===== config.mk =====
export PLATFORM = ihp-sg13g2
export DESIGN_NAME = prod_accum
export DESIGN_NICKNAME = d
export VERILOG_FILES = /design/src/rtl/prod_accum.sv
export SDC_FILE = /design/constraint.sdc
export NUM_CORES = 1
export LEC_CHECK = 0
export BUFFER_PORTS_ARGS = -buffer_cell sg13g2_buf_2
export CAP_MARGIN = 20
export CORE_ASPECT_RATIO = 0.75
export CORE_UTILIZATION = 62
export DETAILED_ROUTE_END_ITERATION = 6
export PLACE_DENSITY_LB_ADDON = 0.3
export SYNTH_ARGS = -nofsm -noshare
export SYNTH_HDL_FRONTEND = slang
export SYNTH_SLANG_ARGS = --single-unit

===== constraint.sdc =====
create_clock -name clk -period 2.9 [get_ports clk]
set_clock_uncertainty 0.05 [all_clocks]
set_input_delay 0.435 -clock clk [delete_from_list [all_inputs] [get_ports clk]]
set_output_delay 0.435 -clock clk [all_outputs]
set_load 0.03 [all_outputs]

===== src/rtl/prod_accum.sv =====
// prod_accum -- frame accumulator for unsigned 8-bit products.
//
// Sums LEN accepted products into an ACC_W-bit accumulator (modulo 2^ACC_W).
// It also keeps a sticky flag that records any carry out of the top bit.
// After the LEN-th product, the sum and flag are presented on acc_out/ovf
// with out_valid. They are held there until the downstream stage takes them.
//
// Ports
//   clk        in   clock, rising edge
//   rst        in   asynchronous active-high reset
//   clr        in   synchronous frame abort, overrides every other event
//   in_valid   in   a product is present on prod
//   prod       in   8-bit unsigned product
//   in_ready   out  product accepted this cycle (registered state only)
//   out_valid  out  acc_out/ovf hold a completed frame
//   out_ready  in   downstream accepts the result
//   acc_out    out  frame sum, ACC_W bits
//   ovf        out  a carry out of ACC_W occurred during the frame
module prod_accum #(
   parameter int LEN   = 4,
   parameter int ACC_W = 12
) (
   input  logic             clk,
   input  logic             rst,
   input  logic             clr,
   input  logic             in_valid,
   input  logic [7:0]       prod,
   output logic             in_ready,
   output logic             out_valid,
   input  logic             out_ready,
   output logic [ACC_W-1:0] acc_out,
   output logic             ovf
);

   localparam int CNT_W = $clog2(LEN + 1);
   localparam logic [CNT_W-1:0] LAST_CNT = CNT_W'(LEN - 1);

   typedef enum logic {
      ST_ACC  = 1'b0,
      ST_HOLD = 1'b1
   } state_t;

   state_t             state_q,     state_d;
   logic [CNT_W-1:0]   count_q,     count_d;
   logic [ACC_W-1:0]   acc_q,       acc_d;
   logic               sticky_q,    sticky_d;
   logic [ACC_W-1:0]   acc_out_q,   acc_out_d;
   logic               ovf_q,       ovf_d;
   logic               out_valid_q, out_valid_d;

   logic               xfer;
   logic               consume;
   logic               last;
   logic [ACC_W:0]     sum;
   logic               sticky_new;

   // Zero-extended add that keeps the carry in the extra top bit.
   function automatic logic [ACC_W:0] add_ext(input logic [ACC_W-1:0] a,
                                              input logic [7:0]       b);
      return {1'b0, a} + {{(ACC_W - 7){1'b0}}, b};
   endfunction

   assign xfer       = in_valid && (state_q == ST_ACC);
   assign consume    = out_valid_q && out_ready;
   assign last       = (count_q == LAST_CNT);
   assign sum        = add_ext(acc_q, prod);
   assign sticky_new = sticky_q | sum[ACC_W];

   // State register
   always_ff @(posedge clk or posedge rst) begin
      if (rst) begin
         state_q <= ST_ACC;
      end else begin
         state_q <= state_d;
      end
   end

   // Next-state logic
   always_comb begin
      state_d = state_q;
      if (clr) begin
         state_d = ST_ACC;
      end else begin
         case (state_q)
            ST_ACC:  if (xfer && last) state_d = ST_HOLD;
            ST_HOLD: if (consume)      state_d = ST_ACC;
            default: state_d = ST_ACC;
         endcase
      end
   end

   // Outputs decoded from registered state; in_ready never sees out_ready.
   always_comb begin
      in_ready  = (state_q == ST_ACC);
      out_valid = out_valid_q;
      acc_out   = acc_out_q;
      ovf       = ovf_q;
   end

   // Datapath next-state. xfer (ACC) and consume (HOLD) are exclusive.
   always_comb begin
      count_d     = count_q;
      acc_d       = acc_q;
      sticky_d    = sticky_q;
      acc_out_d   = acc_out_q;
      ovf_d       = ovf_q;
      out_valid_d = out_valid_q;
      if (clr) begin
         count_d     = '0;
         acc_d       = '0;
         sticky_d    = 1'b0;
         acc_out_d   = '0;
         ovf_d       = 1'b0;
         out_valid_d = 1'b0;
      end else if (consume) begin
         count_d     = '0;
         acc_d       = '0;
         sticky_d    = 1'b0;
         out_valid_d = 1'b0;
      end else if (xfer) begin
         acc_d    = sum[ACC_W-1:0];
         sticky_d = sticky_new;
         // In HOLD, count may reach LEN; it is cleared on consume.
         count_d  = count_q + CNT_W'(1);
         if (last) begin
            acc_out_d   = sum[ACC_W-1:0];
            ovf_d       = sticky_new;
            out_valid_d = 1'b1;
         end
      end
   end

   always_ff @(posedge clk or posedge rst) begin
      if (rst) begin
         count_q     <= '0;
         acc_q       <= '0;
         sticky_q    <= 1'b0;
         acc_out_q   <= '0;
         ovf_q       <= 1'b0;
         out_valid_q <= 1'b0;
      end else begin
         count_q     <= count_d;
         acc_q       <= acc_d;
         sticky_q    <= sticky_d;
         acc_out_q   <= acc_out_d;
         ovf_q       <= ovf_d;
         out_valid_q <= out_valid_d;
      end
   end

endmodule


==> out/results.txt <==
For this block, the via count after detailed routing is 1626. After floorplanning, the core was divided into 16 placement rows. In this run, synthesis produced a sequential element count of 31. In this run the tool buffered the top-level ports with 27 buffer cells.

Wires add up to 6035 um. Total negative setup slack: 0 ns. The termination of the worst setup path was acc_out[0]. The number of antenna diodes in the final layout is 0. Setup repair after global routing left no endpoint under its margin. After detailed routing, the average wire length per cell comes to 23.39 um. For the sequential cell area, the log shows 1519 sq um.

Synthesis produced a netlist whose cell count is 215. In this run, the number of DRC markers left after iteration 0 of detailed routing was 168. In the final routing, the length of wire on Metal2 measures 3061 um. The worst setup slack for register-to-register paths is 1.29 ns, and the worst-case headroom to the max-slew limit is 88.72%.

For the worst flop-to-flop path, the logic depth is 8. The count of final hold-check violations was 0. After clock tree synthesis, the flow added hold-fix buffers numbering 0.

The run gives 0.9888 mW as the total power draw. Aggregate global-route resource usage: 7.948%. Leaving out fill and tap cells, the most frequent cells in the layout are sg13g2_dfrbpq_1 (31), sg13g2_buf_2 (27), sg13g2_nor2_1 (26), sg13g2_a21oi_1 (26), sg13g2_nand2_1 (24). Across the placement rows, the number of tap cells is 0. Summed over all instances, the cell type with the most area after synthesis is sg13g2_dfrbpq_1. The post-synthesis instance area is 3299 sq um, and the routability congestion estimate is 0.4696. The run gives 0 as the max-cap check violation count.

At the pin with the least slew margin, the transition time is 0.2828 ns. The leakage power total is 102.5 nW. After clock tree synthesis, the clock-pin slew on the worst setup and hold paths is 0.04 ns. The largest driver fanout on the critical path was 8.

In this run the deepest clock path goes through 2 buffers. After detailed routing, the Metal4 layer carries 236 um of wire. The overall die height works out to 98.17 um.

The critical setup path kind was in -> reg. The largest individual stage delay along the critical path comes from the cell sg13g2_or3_1. Sorting the synthesized cells by area gives the leading types as sg13g2_dfrbpq_1 (46%), sg13g2_a21oi_1 (7.2%), sg13g2_xnor2_1 (6.2%).

Detailed placement ended at an HPWL of 4582 um. STA classifies the critical path endpoint as a flop. The buffer and inverter count on the worst path is 3. The most used flip-flop cell after synthesis is sg13g2_dfrbpq_1.

Entering global routing, the biggest net connects 9 pins. Most common cell after layout, fill and taps aside: sg13g2_dfrbpq_1. The worst register-to-register path begins at state_q.

The tree is rooted in a sg13g2_buf_4. The number of gates resized after CTS was 0. Across the VDD grid, the largest voltage drop is 1.338 mV. In the finished design, the share of the clock period the worst path needs comes to 59.68%. Number of filler cells placed in the layout: 237. Path class of the lowest-slack min-delay path: reg -> reg. The run gives 0.2445 ns as the smallest hold slack.

The kind of cell adding the most delay to the critical path is simple AND/OR/NAND/NOR gates. The remaining antenna violation count after routing was 0. For this run, the detailed router's first-pass iteration total came to 4. After detailed routing, the Metal3 layer carries 2727 um of wire. The critical path crosses 9 cells after its start point. Based on the critical path, the design can be clocked at up to 577.8 MHz.

The routed design could run at a clock period as short as 1.731 ns. The number of nets in the synthesized netlist is 228. In this run the worst setup path begins at in_valid. The width of the chip is 119.2 um, and the number of warning messages in the yosys log is 1. Relative to the synthesized area, the layout overhead comes to 12.43%. The average size of a mapped cell came out at 15.34 sq um. Setup violations remaining at the end of the flow were counted as 0. The initial utilization of the core area, before any placement, comes to 65.30%.

TritonCTS built the clock tree. For this run, the post-layout net count is 272. The number of global-route vias before repair was 1685. The worst register-to-register path ends at acc_out[0]. The number of antenna violations at the first check in global routing is 0. Sequential cells were found to cover 46.04% of the synthesized design area.

The logs give 10200 um for the wire length of the first global-routing pass and 3 for the H-tree depth. The nature of the critical path startpoint is a primary input. Pin placement for this block handled 28 I/O pins. The maximum single-stage delay on the critical path is 0.22 ns. Data on the critical path is required at its endpoint by 2.93 ns. For the max-fanout violation count, the log shows 0. The number of sinks driven by the clock tree is 31, and the max-slew violation count is 0. After floorplanning, the core was sized to cover 5051 sq um. The CTS buffer count is 9. For the worst setup path, the data arrival time is 1.76 ns.

Once the clock tree was built, the setup fixing pass inserted 0 buffers. The detailed-route DRC error count was 0; the total global routing overflow was 0. The die covers 11700 sq um. The portion of synthesized cell area occupied by the leading cell type works out to 46.04%. The via density per instance works out to 6.302.

The fraction of layout instances using a drive strength above 1 came out at 16.28%. The total power divided by cell area is 266.6 nW/um^2, and the source-to-sink clock delay at the later pin of the worst-skew pair is 0.22 ns. The multi-input combinational cells in the finished layout cover a total of 1680 sq um.

The number of different library cells in the post-synthesis netlist was 29. The run finished with clean final reports. The signal on the critical path passes through buf_2, nor2b_1, nand2_1, or3_1, nor2b_1, buf_1, buf_1, nor2_1, nor3_1.
## layer usage
metal	vias up	global-route usage (%)	part of all wire, %
Metal5	-	0	0.15
Metal4	4	0	3.9
Metal3	40	13.02	45
Metal2	735	19.63	51
Metal1	847	-	-
## kinds of logic after synthesis
family | synth area share [%]
and+or+nand+nor | 25.14
AOI/OAI and AO/OA | 15.12
DFF | 46.04
xor gates and xnor gates | 10.12
buffers and inverters | 3.025
muxes | 0.5501
## area by class of cell
type	instances	share of cell area [%]
clock buffers	9	3.523
flip-flops and latches	31	40.95
inverters	9	1.321
clock inverters	1	0.1468
multi-input cells	170	45.30
repair buffers	38	8.757
## worst min-delay path by stage
stage               depth (start not counted)         end  slack, ns       start
floorplan                                   2     state_q       0.22     state_q
global placement                            2  acc_out[1]       0.24  acc_out[1]
detailed placement                          2  acc_out[5]       0.24  acc_out[5]
CTS                                         2  acc_out[5]       0.25  acc_out[5]
global route                                2  acc_out[1]       0.27  acc_out[1]
finish                                      2  acc_out[1]       0.24  acc_out[1]
## power breakdown
part / internal, mW / switching (mW) / total (mW)
clock: 0.114 / 0.0982 / 0.212
combinational: 0.0608 / 0.0836 / 0.144
sequential: 0.611 / 0.0209 / 0.632
## cells in the mapped netlist (4+ instances only)
cell / number
sg13g2_inv_1: 9
sg13g2_and3_1: 4
sg13g2_nand2b_1: 4
sg13g2_dfrbpq_1: 31
sg13g2_nand2_1: 24
sg13g2_xnor2_1: 14
sg13g2_o21ai_1: 15
sg13g2_nor3_1: 7
sg13g2_a21o_1: 4
sg13g2_nor2_1: 26
sg13g2_a21oi_1: 26
sg13g2_xor2_1: 9
sg13g2_nand3_1: 11
## state kept, by name, indices dropped and copies added, names as in the netlist
signal     cells
acc_out       12
acc_q         12
count_q        3
out_valid      1
ovf            1
state_q        1
sticky_q       1
## per-stage QoR
step / worst slack, ns / std cells / util, % / instance area, sq um
3_3_place_gp: 1.066 / 248 / 70.73 / 3573
6_report: 1.169 / 258 / 73.42 / 3709
4_1_cts: 1.195 / 258 / 73.42 / 3709
2_1_floorplan: 1.426 / 215 / - / 3299
5_1_grt: 1.051 / 258 / 73.42 / 3709
3_5_place_dp: 0.9683 / 248 / 70.73 / 3573
## worst reg2reg max path: stages, from the launching register on
cell             delay (ns)
sg13g2_dfrbpq_1        0.19
sg13g2_nor2b_1         0.18
sg13g2_nand2_1         0.16
sg13g2_or3_1           0.22
sg13g2_nor2b_1         0.16
sg13g2_buf_1           0.20
sg13g2_buf_1           0.19
sg13g2_nor2_1          0.06
sg13g2_nor3_1          0.09
No activity file was read; power rests on OpenSTA's default activity.
